[src/rtl/add_packetizer_if.sv]
// add_packetizer_if: user-side and BFT-side signals of the add_packetizer.
//
// User side:
//   din_leaf_user2interface  payload word from the add_2_1 operator
//   vld_user2interface       payload valid
//   ack_interface2user       payload accepted this cycle
// BFT side:
//   dout_leaf_interface2bft  {valid, leaf, port, addr, payload} packet
//   bft_ready                switch takes the presented packet
//   credit_return            one-cycle pulse returning one credit
//   resend                   replay request for the last transferred packet
//
// Modports: slave is the packetizer, master is its environment
// (the user logic plus the BFT switch).
interface add_packetizer_if #(
  parameter int PAYLOAD_BITS = 32,
  parameter int PACKET_BITS  = 49
);
  logic [PAYLOAD_BITS-1:0] din_leaf_user2interface;
  logic                    vld_user2interface;
  logic                    ack_interface2user;
  logic [PACKET_BITS-1:0]  dout_leaf_interface2bft;
  logic                    bft_ready;
  logic                    credit_return;
  logic                    resend;

  modport master (
    output din_leaf_user2interface, vld_user2interface,
    output bft_ready, credit_return, resend,
    input  ack_interface2user, dout_leaf_interface2bft
  );

  modport slave (
    input  din_leaf_user2interface, vld_user2interface,
    input  bft_ready, credit_return, resend,
    output ack_interface2user, dout_leaf_interface2bft
  );
endinterface

[src/rtl/add_packetizer.sv]
// add_packetizer: wraps add_2_1 result words into BFT packets.
//
// Words enter a 2-entry FIFO (ack = FIFO not full). A three-state FSM moves
// the FIFO head into the output packet register when a credit is available;
// the packet is held until bft_ready takes it. Packets carry a 7-bit
// sequence address that counts transferred packets and wraps.
//
// Ports:
//   clk_bft    single clock, rising edge
//   reset      asynchronous, active-low
//   dest_leaf  static destination leaf
//   dest_port  static destination port
//   bus        add_packetizer_if.slave (user and BFT handshakes)
//
// Optional feature: define PACKETIZER_RESEND_EN to add the replay register.
// A resend pulse then re-presents the last transferred packet before any new
// one, without consuming a credit. Without the macro, resend is ignored.
module add_packetizer #(
  parameter int PACKET_BITS   = 49,
  parameter int PAYLOAD_BITS  = 32,
  parameter int NUM_LEAF_BITS = 5,
  parameter int NUM_PORT_BITS = 4,
  parameter int NUM_ADDR_BITS = 7,
  parameter int CREDIT_INIT   = 64
) (
  input  logic                     clk_bft,
  input  logic                     reset,
  input  logic [NUM_LEAF_BITS-1:0] dest_leaf,
  input  logic [NUM_PORT_BITS-1:0] dest_port,
  add_packetizer_if.slave          bus
);

  localparam int CREDIT_BITS = $clog2(CREDIT_INIT + 1);

  typedef enum logic [1:0] {IDLE, SEND, WAIT_CREDIT} state_t;

  state_t                   state, state_next, after_free;
  logic [PAYLOAD_BITS-1:0]  fifo_mem [2];
  logic                     fifo_wr_ptr, fifo_rd_ptr;
  logic [1:0]               fifo_count;
  logic [CREDIT_BITS-1:0]   credit, credit_next;
  logic [NUM_ADDR_BITS-1:0] addr;
  logic [PACKET_BITS-1:0]   dout_q, replay_pkt;
  logic fifo_full, fifo_empty, push, xfer, slot_free;
  logic load_new, load_replay, replay_req, credit_dec;

  assign fifo_full  = (fifo_count == 2'd2);
  assign fifo_empty = (fifo_count == 2'd0);
  // ack is forced low while reset is held.
  assign bus.ack_interface2user = reset & ~fifo_full;
  assign push      = bus.vld_user2interface & bus.ack_interface2user;
  assign xfer      = (state == SEND) & bus.bft_ready;
  // The packet register can take a new packet this cycle.
  assign slot_free = (state != SEND) | xfer;
  assign bus.dout_leaf_interface2bft = dout_q;

`ifdef PACKETIZER_RESEND_EN
  logic [PACKET_BITS-1:0] last_pkt;
  logic have_last, resend_pending, pres_replay;

  // A replay never costs a credit; only new packets decrement.
  assign credit_dec = xfer & ~pres_replay;
  // If a new packet is leaving right now, it is the one to replay.
  assign replay_pkt = credit_dec ? dout_q : last_pkt;
  assign replay_req = (have_last | credit_dec) & (resend_pending | bus.resend);

  always_ff @(posedge clk_bft or negedge reset) begin
    if (!reset) begin
      last_pkt       <= '0;
      have_last      <= 1'b0;
      resend_pending <= 1'b0;
      pres_replay    <= 1'b0;
    end else begin
      if (credit_dec) begin
        last_pkt  <= dout_q;
        have_last <= 1'b1;
      end
      if (slot_free) pres_replay <= load_replay;
      resend_pending <= replay_req & ~load_replay;
    end
  end
`else
  logic unused_resend;
  assign unused_resend = bus.resend;
  assign credit_dec    = xfer;
  assign replay_pkt    = '0;
  assign replay_req    = 1'b0;
`endif

  // Credit after this cycle's transfer and return; used by the FSM so a
  // return pulse in WAIT_CREDIT (or alongside the last transfer) is seen
  // immediately.
  always_comb begin
    credit_next = credit;
    if (credit_dec && !bus.credit_return) begin
      if (credit != '0) credit_next = credit - CREDIT_BITS'(1);
    end else if (!credit_dec && bus.credit_return) begin
      if (credit != CREDIT_BITS'(CREDIT_INIT)) credit_next = credit + CREDIT_BITS'(1);
    end
  end

  assign load_replay = slot_free & replay_req;
  assign load_new    = slot_free & ~replay_req & ~fifo_empty & (credit_next != '0);

  always_comb begin
    // NOTE: every always_comb output gets a default first so no path leaves
    // it unassigned, which would otherwise infer a latch.
    state_next = state;
    if (load_new || load_replay)  after_free = SEND;
    else if (credit_next == '0)   after_free = WAIT_CREDIT;
    else                          after_free = IDLE;
    case (state)
      IDLE, WAIT_CREDIT: state_next = after_free;
      SEND:              if (xfer) state_next = after_free;
      default:           state_next = IDLE;
    endcase
  end

  always_ff @(posedge clk_bft or negedge reset) begin
    // NOTE: sequential state uses non-blocking assignments so every register
    // samples the pre-edge values regardless of statement order.
    if (!reset) state <= IDLE;
    else        state <= state_next;
  end

  always_ff @(posedge clk_bft or negedge reset) begin
    if (!reset) begin
      fifo_wr_ptr <= 1'b0;
      fifo_rd_ptr <= 1'b0;
      fifo_count  <= 2'd0;
      credit      <= CREDIT_BITS'(CREDIT_INIT);
      addr        <= '0;
      dout_q      <= '0;
    end else begin
      if (push)     fifo_wr_ptr <= ~fifo_wr_ptr;
      if (load_new) fifo_rd_ptr <= ~fifo_rd_ptr;
      case ({push, load_new})
        2'b10:   fifo_count <= fifo_count + 2'd1;
        2'b01:   fifo_count <= fifo_count - 2'd1;
        default: fifo_count <= fifo_count;
      endcase
      credit <= credit_next;
      if (load_new) begin
        dout_q <= {1'b1, dest_leaf, dest_port, addr, fifo_mem[fifo_rd_ptr]};
        addr   <= addr + NUM_ADDR_BITS'(1);
      end else if (load_replay) begin
        dout_q <= replay_pkt;
      end else if (xfer) begin
        dout_q <= '0;
      end
    end
  end

  // NOTE: FIFO storage is deliberately not reset; the pointers and count
  // define which entries are live, so clearing them empties the FIFO.
  always_ff @(posedge clk_bft) begin
    if (push) fifo_mem[fifo_wr_ptr] <= bus.din_leaf_user2interface;
  end

endmodule
[src/flat_wrapper.sv]
// flat-port wrapper written by rule: the top's interface ports become plain ports
module add_packetizer_flat 
#(
  parameter int PACKET_BITS   = 49,
  parameter int PAYLOAD_BITS  = 32,
  parameter int NUM_LEAF_BITS = 5,
  parameter int NUM_PORT_BITS = 4,
  parameter int NUM_ADDR_BITS = 7,
  parameter int CREDIT_INIT   = 64
)
  (clk_bft, reset, dest_leaf, dest_port, bus_din_leaf_user2interface, bus_vld_user2interface, bus_bft_ready, bus_credit_return, bus_resend, bus_ack_interface2user, bus_dout_leaf_interface2bft);
  add_packetizer_if #(.PAYLOAD_BITS(PAYLOAD_BITS), .PACKET_BITS(PACKET_BITS)) bus_i ();
  input  logic clk_bft;
  input  logic reset;
  input  logic [NUM_LEAF_BITS-1:0] dest_leaf;
  input  logic [NUM_PORT_BITS-1:0] dest_port;
  input wire logic [$bits(bus_i.din_leaf_user2interface)-1:0] bus_din_leaf_user2interface;
  input wire logic [$bits(bus_i.vld_user2interface)-1:0] bus_vld_user2interface;
  input wire logic [$bits(bus_i.bft_ready)-1:0] bus_bft_ready;
  input wire logic [$bits(bus_i.credit_return)-1:0] bus_credit_return;
  input wire logic [$bits(bus_i.resend)-1:0] bus_resend;
  output wire logic [$bits(bus_i.ack_interface2user)-1:0] bus_ack_interface2user;
  output wire logic [$bits(bus_i.dout_leaf_interface2bft)-1:0] bus_dout_leaf_interface2bft;
  assign bus_i.din_leaf_user2interface = bus_din_leaf_user2interface;
  assign bus_i.vld_user2interface = bus_vld_user2interface;
  assign bus_i.bft_ready = bus_bft_ready;
  assign bus_i.credit_return = bus_credit_return;
  assign bus_i.resend = bus_resend;
  assign bus_ack_interface2user = bus_i.ack_interface2user;
  assign bus_dout_leaf_interface2bft = bus_i.dout_leaf_interface2bft;
  add_packetizer #(.PACKET_BITS(PACKET_BITS), .PAYLOAD_BITS(PAYLOAD_BITS), .NUM_LEAF_BITS(NUM_LEAF_BITS), .NUM_PORT_BITS(NUM_PORT_BITS), .NUM_ADDR_BITS(NUM_ADDR_BITS), .CREDIT_INIT(CREDIT_INIT)) u_core (.clk_bft(clk_bft), .reset(reset), .dest_leaf(dest_leaf), .dest_port(dest_port), .bus(bus_i));
endmodule
[config.mk]
export PLATFORM = ihp-sg13g2
export DESIGN_NAME = add_packetizer_flat
export DESIGN_NICKNAME = d
export VERILOG_FILES = /design/src/rtl/add_packetizer_if.sv /design/src/rtl/add_packetizer.sv /design/src/flat_wrapper.sv
export SDC_FILE = /design/constraint.sdc
export NUM_CORES = 1
export LEC_CHECK = 0
export BUFFER_PORTS_ARGS = -buffer_cell sg13g2_buf_4
export CAP_MARGIN = 0
export CORE_MARGIN = 22
export CORE_UTILIZATION = 50
export DETAILED_ROUTE_END_ITERATION = 6
export PLACE_DENSITY = 0.73
export RECOVER_POWER = 100
export SLEW_MARGIN = 10
export SYNTH_ARGS = -nofsm -noshare
export SYNTH_HDL_FRONTEND = slang
export SYNTH_SLANG_ARGS = --single-unit
[constraint.sdc]
create_clock -name clk_bft -period 2.5 [get_ports clk_bft]
set_clock_uncertainty 0.15 [all_clocks]
set_input_delay 0 -clock clk_bft [delete_from_list [all_inputs] [get_ports clk_bft]]
set_output_delay 0 -clock clk_bft [all_outputs]
set_load 0.02 [all_outputs]
==> results of run 1 <==
[worst max-delay path by stage]
stage | from | endpoint
floorplan | u_core.state[0]$_DFFE_PN0P_ | u_core.bus.dout_leaf_interface2bft[38]$_DFFE_PN0P_
global placement | u_core.state[0]$_DFFE_PN0P_ | u_core.bus.dout_leaf_interface2bft[12]$_DFFE_PN0P_
detailed placement | u_core.state[0]$_DFFE_PN0P_ | u_core.bus.dout_leaf_interface2bft[15]$_DFFE_PN0P_
CTS | u_core.state[0]$_DFFE_PN0P_ | u_core.bus.dout_leaf_interface2bft[15]$_DFFE_PN0P_
global route | u_core.state[0]$_DFFE_PN0P_ | u_core.bus.dout_leaf_interface2bft[46]$_DFFE_PN0P_
finish | u_core.state[0]$_DFFE_PN0P_ | u_core.bus.dout_leaf_interface2bft[46]$_DFFE_PN0P_
[per-layer routing]
layer   vias up  global-route usage  wire length [um]
Metal5        -                   0                 6
Metal4        2                   0               309
Metal3       60               0.110              8290
Metal2     1890               0.195             11200
Metal1     2251                   -                 -
[cell usage in the layout (no fill, tap or decap), types with 4 or more instances in the layout]
master,synthesis,final
a21o_1,4,4
a21oi_1,9,9
a22oi_1,5,5
and2_1,54,54
buf_1,20,96
buf_16,1,16
buf_4,2,45
buf_8,6,33
dfrbpq_1,133,133
dlygate4sd3_1,0,46
inv_1,6,11
mux2_1,144,144
nand2_1,7,7
nand3_1,10,10
nand4_1,4,4
nor2_1,15,15
nor2b_1,5,5
nor3_1,10,10
o21ai_1,8,8
tiehi,1,64
xnor2_1,8,8
xor2_1,4,4
[cell type report]
class | instances | share of cell area
inverter | 6 | 0.00220
multi-input combinational | 304 | 0.283
clock inverter | 5 | 0.00183
timing repair buffer | 187 | 0.142
clock buffer | 49 | 0.101
tie | 64 | 0.0313
sequential | 133 | 0.439
[logic make-up after synthesis]
| logic type | synth area share |
|---|---|
| AOI/OAI and AO/OA | 0.0271 |
| xor gates and xnor gates | 0.0156 |
| buffers and inverters | 0.0394 |
| DFF | 0.584 |
| muxes | 0.234 |
| other | 0.000651 |
| and+or+nand+nor | 0.0990 |
[worst min-delay path, stage by stage]
cell           delay, ns
dlygate4sd3_1       0.36
buf_4               0.08
mux2_1              0.10
[through the flow]
| stage | instance area (um^2) | cells | power (uW) | util |
|---|---|---|---|---|
| floorplan | 11600 | 541 | 6650 | - |
| global placement | 12900 | 648 | 7320 | 0.588 |
| detailed placement | 12900 | 648 | 7420 | 0.588 |
| CTS | 15200 | 748 | 10200 | 0.691 |
| global route | 14800 | 748 | 10300 | 0.674 |
| finish | 14800 | 748 | 9860 | 0.674 |
[state kept, by name, summed over array words and instances (netlist names)]
register	flops
u_core.fifo_rd_ptr	1
u_core.state	2
u_core.addr	7
u_core.credit	7
u_core.fifo_mem	64
u_core.fifo_wr_ptr	1
u_core.fifo_count	2
u_core.bus.dout_leaf_interface2bft	49
[where the power goes]
group | internal [uW] | switching [uW] | total (uW)
logic | 1410 | 1070 | 2480
registers | 4310 | 399 | 4710
clock network | 1900 | 761 | 2660
[what timing repair did]
item,CTS,global route
hold buffers,46,0
gates resized for setup,0,0
setup buffers,0,0
hold endpoints to repair,99,0
==> flow_summary.json, run 1 <==
{
  "leakagePower_uw": 0.580,
  "critical_path_buf_inv_count": 2,
  "cpLargestDelayFamily": "simple AND/OR/NAND/NOR gates",
  "setup_viol_count_final": 0,
  "fraction_of_layout_cells_with_a_size_suffix_above_1": 0.128,
  "delay_contributed_by_the_slowest_stage_of_the_critical_path_ns": 0.30,
  "detailed_place_hpwl_um": 14300,
  "route.detailed.wl_per_inst_um": 26.4,
  "rows": 39,
  "routed_wirelength_um": 19800,
  "synth.top_cell.area_share": 0.584,
  "synth_cell_types": 31,
  "max-slew-margin-rel": 0.881,
  "synth_most_common_cell": "mux2_1",
  "clock_tree.htree_level_count": 5,
  "synthCells": 478,
  "maxCapViolCount": 0,
  "hold_slack_ns": 0.0652,
  "first_global_vias": 4615,
  "die_height_um": 193,
  "end_kind": "flop",
  "setup_repair_after_global_routing_missed_its_margin": "false",
  "portBuffers": 95,
  "regToRegStartpoint": "u_core.state[0]$_DFFE_PN0P_",
  "status": "finished with violations",
  "synthTopCellsByArea": "dfrbpq_1 58%, mux2_1 23%, and2_1 4.4%, buf_1 1.3%, buf_8 1.3%",
  "timing_worst_slew_pin_value_ns": 0.298,
  "synthesis.yosys.warnings": 1,
  "count_of_tritonroute_iterations_in_the_first_routing_pass": 4,
  "antenna_found_initial": 0,
  "synth_area_leader_cell": "dfrbpq_1",
  "area.growth.synth_to_final_pct": 33.0,
  "largest_net_degree_at_the_start_of_global_routing": 17,
  "placeableCoreArea_um2": 22000,
  "fin_tns_setup_ns": 0,
  "hp-class": "input pin to flop",
  "worstPathRequired_ns": 2.59,
  "overflow": 0,
  "routabilityCongestion": 0.528,
  "register_area_um2": 6520,
  "tritoncts_num_sinks": 133,
  "clk_root_buffer_cell": "buf_8",
  "synthTopCellsByCount": "144 x mux2_1, 133 x dfrbpq_1, 54 x and2_1, 20 x buf_1, 15 x nor2_1",
  "timing.critical_path.mode_cell": "buf_1",
  "cts-root-to-sink-buffers": 3,
  "initial_core_util": 0.507,
  "drv_fanout": 1,
  "vdd.ir_drop.worst_mv": 7.66,
  "die_w_um": 193,
  "max_freq_mhz": 436,
  "drtAntennaViolNets": 0,
  "well_tap_count": 0,
  "hold_path_depth": 3,
  "timing.rr.end": "u_core.bus.dout_leaf_interface2bft[46]$_DFFE_PN0P_",
  "routed_via_count_divided_by_cell_count": 5.62,
  "min_period_ns": 2.30,
  "clk_pin_slew_worst_paths_ns": 0.02,
  "seq_area_frac_synth": 0.584,
  "fill_cells": 982,
  "final_nets": 792,
  "tritoncts": "done",
  "r2r.worst_path.cells": 9,
  "route.vias.total": 4203,
  "mappedNetlistArea_um2": 11200,
  "timing_worst_setup_path_type": "flop to flop",
  "cells_along_the_critical_path": "nand3b_1 -> buf_1 -> or4_1 -> a22oi_1 -> a21oi_1 -> nor4_2 -> nand2b_1 -> buf_1 -> mux2_1",
  "postSynthRegisterBits": 133,
  "min_from": "bus_din_leaf_user2interface[13]",
  "ff2ff_setup_slack_ns": 0.20,
  "finalCritPeriodShare": 0.918,
  "synth_flop_cell": "dfrbpq_1",
  "critical-path-slowest-cell": "nor4_2",
  "postSynthAreaPerCell_um2": 23.3,
  "path_max_fanout": 8,
  "failed_checks": "fanout limit",
  "area_enclosed_by_the_die_boundary_um2": 37400,
  "insertedDiodeCount": 0,
  "first_iter_violations": 137,
  "cts_buffers": 49,
  "power.density_cell_area_nw_per_um2": 664,
  "post_layout_worst_setup_margin_ns": 0.205,
  "clkLatencyLatePin_ns": 0.36,
  "final_hold_vio_count": 0,
  "multi_input_comb_area_um2": 4190,
  "grt_pass1_wl_um": 31500,
  "place_worst_setup_slack_ns": 0.239,
  "cp.arrival_ns": 2.38,
  "final_max_slew_viol_count": 0,
  "cp_num_cells": 9,
  "grtUsageTotal": 0.0737,
  "pin_count": 97,
  "route.detailed.drc": 0,
  "cp-start-kind": "flop",
  "holdPathEnd": "u_core.fifo_mem[0][13]$_DFFE_PP_"
}
No activity file was read; power rests on OpenSTA's default activity.
==> inputs of run 2 (changes only) <==
CTS_BUF_LIST = sg13g2_buf_4   (was default)
==> run 2 against run 1 <==
Against the previous run: the run still ends with fanout limit unresolved; via count is 0.19% higher; final area is 5.2% lower; flip-flop and latch count stayed put; worst hold slack worse by 0.029 ns; global-route usage is 0.11 points lower; cell count is 0.13% higher; count of clock-buffer cells in the layout stayed put; clock power is 52% lower; first-iteration DRC count is 5.8% lower; non-clock buffer count is 1 higher; maximum frequency is 0.69% higher; largest power group unchanged; highest routed layer is now Metal4.
==> flow_summary.json, run 2 (same netlist as run 1, synthesis figures left out) <==
{
  "status": "finished with violations",
  "failed_checks": "fanout limit",
  "clkLatencyLatePin_ns": 0.39,
  "timing.critical_path.mode_cell": "buf_1",
  "leakagePower_uw": 0.598,
  "detailed_place_hpwl_um": 14300,
  "timing_worst_setup_path_type": "flop to flop",
  "drv_fanout": 1,
  "worstPathRequired_ns": 2.61,
  "well_tap_count": 0,
  "die_height_um": 193,
  "switching_share": 0.238,
  "route.detailed.wl_per_inst_um": 26.2,
  "final_hold_vio_count": 0,
  "drtAntennaViolNets": 0,
  "route.detailed.drc": 0,
  "max-slew-margin-rel": 0.881,
  "setup_viol_count_final": 0,
  "routabilityCongestion": 0.528,
  "vdd.ir_drop.worst_mv": 14.5,
  "route.vias.total": 4211,
  "grt_pass1_wl_um": 31100,
  "tritoncts": "done",
  "final_nets": 793,
  "die_w_um": 193,
  "routed_via_count_divided_by_cell_count": 5.62,
  "max_freq_mhz": 439,
  "power.internal_uw": 6440,
  "place_worst_setup_slack_ns": 0.239,
  "register_name_with_the_most_flops": "u_core.fifo_mem",
  "fin_tns_setup_ns": 0,
  "antenna_found_initial": 0,
  "cp-start-kind": "flop",
  "hp-class": "input pin to flop",
  "clk_pin_slew_worst_paths_ns": 0.04,
  "placeableCoreArea_um2": 22000,
  "post_cts.repair.setup_buffers": 0,
  "rows": 39,
  "area_enclosed_by_the_die_boundary_um2": 37400,
  "delay_contributed_by_the_slowest_stage_of_the_critical_path_ns": 0.30,
  "first_global_vias": 4602,
  "largest_register_ffs": 64,
  "portBuffers": 95,
  "post_layout_worst_setup_margin_ns": 0.220,
  "cts-root-to-sink-buffers": 3,
  "largest_net_degree_at_the_start_of_global_routing": 17,
  "clk_root_buffer_cell": "buf_4",
  "power.density_cell_area_nw_per_um2": 601,
  "finalCritPeriodShare": 0.912,
  "p_seq_frac": 0.556,
  "area.growth.synth_to_final_pct": 26.1,
  "grtUsageTotal": 0.0725,
  "cts_buffers": 49,
  "cp.arrival_ns": 2.39,
  "pin_count": 97,
  "r2r.worst_path.cells": 9,
  "final_common_cell": "mux2_1",
  "setup_repair_after_global_routing_missed_its_margin": "false",
  "overflow": 0,
  "critical-path-slowest-cell": "nor4_2",
  "power.combinational.fraction": 0.294,
  "clock_tree.htree_level_count": 5,
  "routed_wirelength_um": 19600,
  "timing_worst_slew_pin_value_ns": 0.298,
  "cells_along_the_critical_path": "nand3b_1 -> buf_1 -> or4_1 -> a22oi_1 -> a21oi_1 -> nor4_2 -> nand2b_1 -> buf_1 -> mux2_1",
  "tritoncts_num_sinks": 133,
  "clock_power_share": 0.150,
  "cts_resized": 0,
  "initial_core_util": 0.507,
  "hold_path_depth": 3,
  "fraction_of_layout_cells_with_a_size_suffix_above_1": 0.128,
  "end_kind": "flop",
  "insertedDiodeCount": 0,
  "path_max_fanout": 8,
  "min_period_ns": 2.28,
  "count_of_tritonroute_iterations_in_the_first_routing_pass": 4,
  "first_iter_violations": 129,
  "final_max_slew_viol_count": 0,
  "maxCapViolCount": 0,
  "layout_common_cells": "144 x mux2_1, 133 x dfrbpq_1, 96 x buf_1",
  "switchingPower_uw": 2010
}
[run 2: critical path, delay by kind of cell (launching register included)]
kind | cells | cell delay [ns]
compound gates | 2 | 0.16
buf+inv | 2 | 0.45
flops | 1 | 0.24
mux | 1 | 0.22
simple gates | 4 | 0.94
[run 2: power by group through the flow]
stage	Combinational, uW	Clock (uW)	Sequential [uW]
global placement	2600	0	4730
global route	2710	1390	4790
detailed placement	2660	0	4760
finish	2480	1270	4700
CTS	2720	1290	4740
floorplan	1870	0	4770
[run 2: area by class of cell]
| class | instances | area, um^2 |
|---|---|---|
| fill | 1059 | 7940 |
| sequential | 133 | 6520 |
| clock inverter | 5 | 27.2 |
| timing repair buffer | 188 | 2120 |
| clock buffer | 49 | 711 |
| multi-input combinational | 304 | 4190 |
| tie | 64 | 464 |
| inverter | 6 | 32.7 |
[run 2: repair_timing]
| item | CTS | global route |
|---|---|---|
| hold buffers | 47 | 0 |
| setup endpoints to repair | 0 | 0 |
| hold endpoints to repair | 102 | 0 |
[run 2: final timing paths]
path	startpoint	end	slack, ns
setup / recovery	u_core.state[0]$_DFFE_PN0P_	u_core.bus.dout_leaf_interface2bft[46]$_DFFE_PN0P_	0.22
hold / removal	bus_din_leaf_user2interface[13]	u_core.fifo_mem[0][13]$_DFFE_PP_	0.04
max in group asynchronous	reset	u_core.bus.dout_leaf_interface2bft[21]$_DFFE_PN0P_	1.10
setup reg to reg	u_core.state[0]$_DFFE_PN0P_	u_core.bus.dout_leaf_interface2bft[46]$_DFFE_PN0P_	0.22
min in group asynchronous	reset	u_core.addr[5]$_DFFE_PN0P_	0.15
hold reg to reg	u_core.addr[6]$_DFFE_PN0P_	u_core.addr[6]$_DFFE_PN0P_	0.13
[run 2: per-layer routing]
layer	GRT usage	wire, um
Metal5	0	0
Metal3	0.108	8270
Metal2	0.192	11100
Metal4	0	269
[run 2: per-stage QoR]
step	cell area, um^2	total power (uW)	instances	hold slack [ns]	util
after floorplan	11600	6650	541	-0.0535	-
after global placement	12900	7320	648	0.0457	0.588
after detailed placement	12900	7420	648	0.0480	0.588
after CTS	14400	8750	749	0.0253	0.656
after global routing	14100	8890	749	0.00340	0.639
final	14100	8460	749	0.0365	0.639
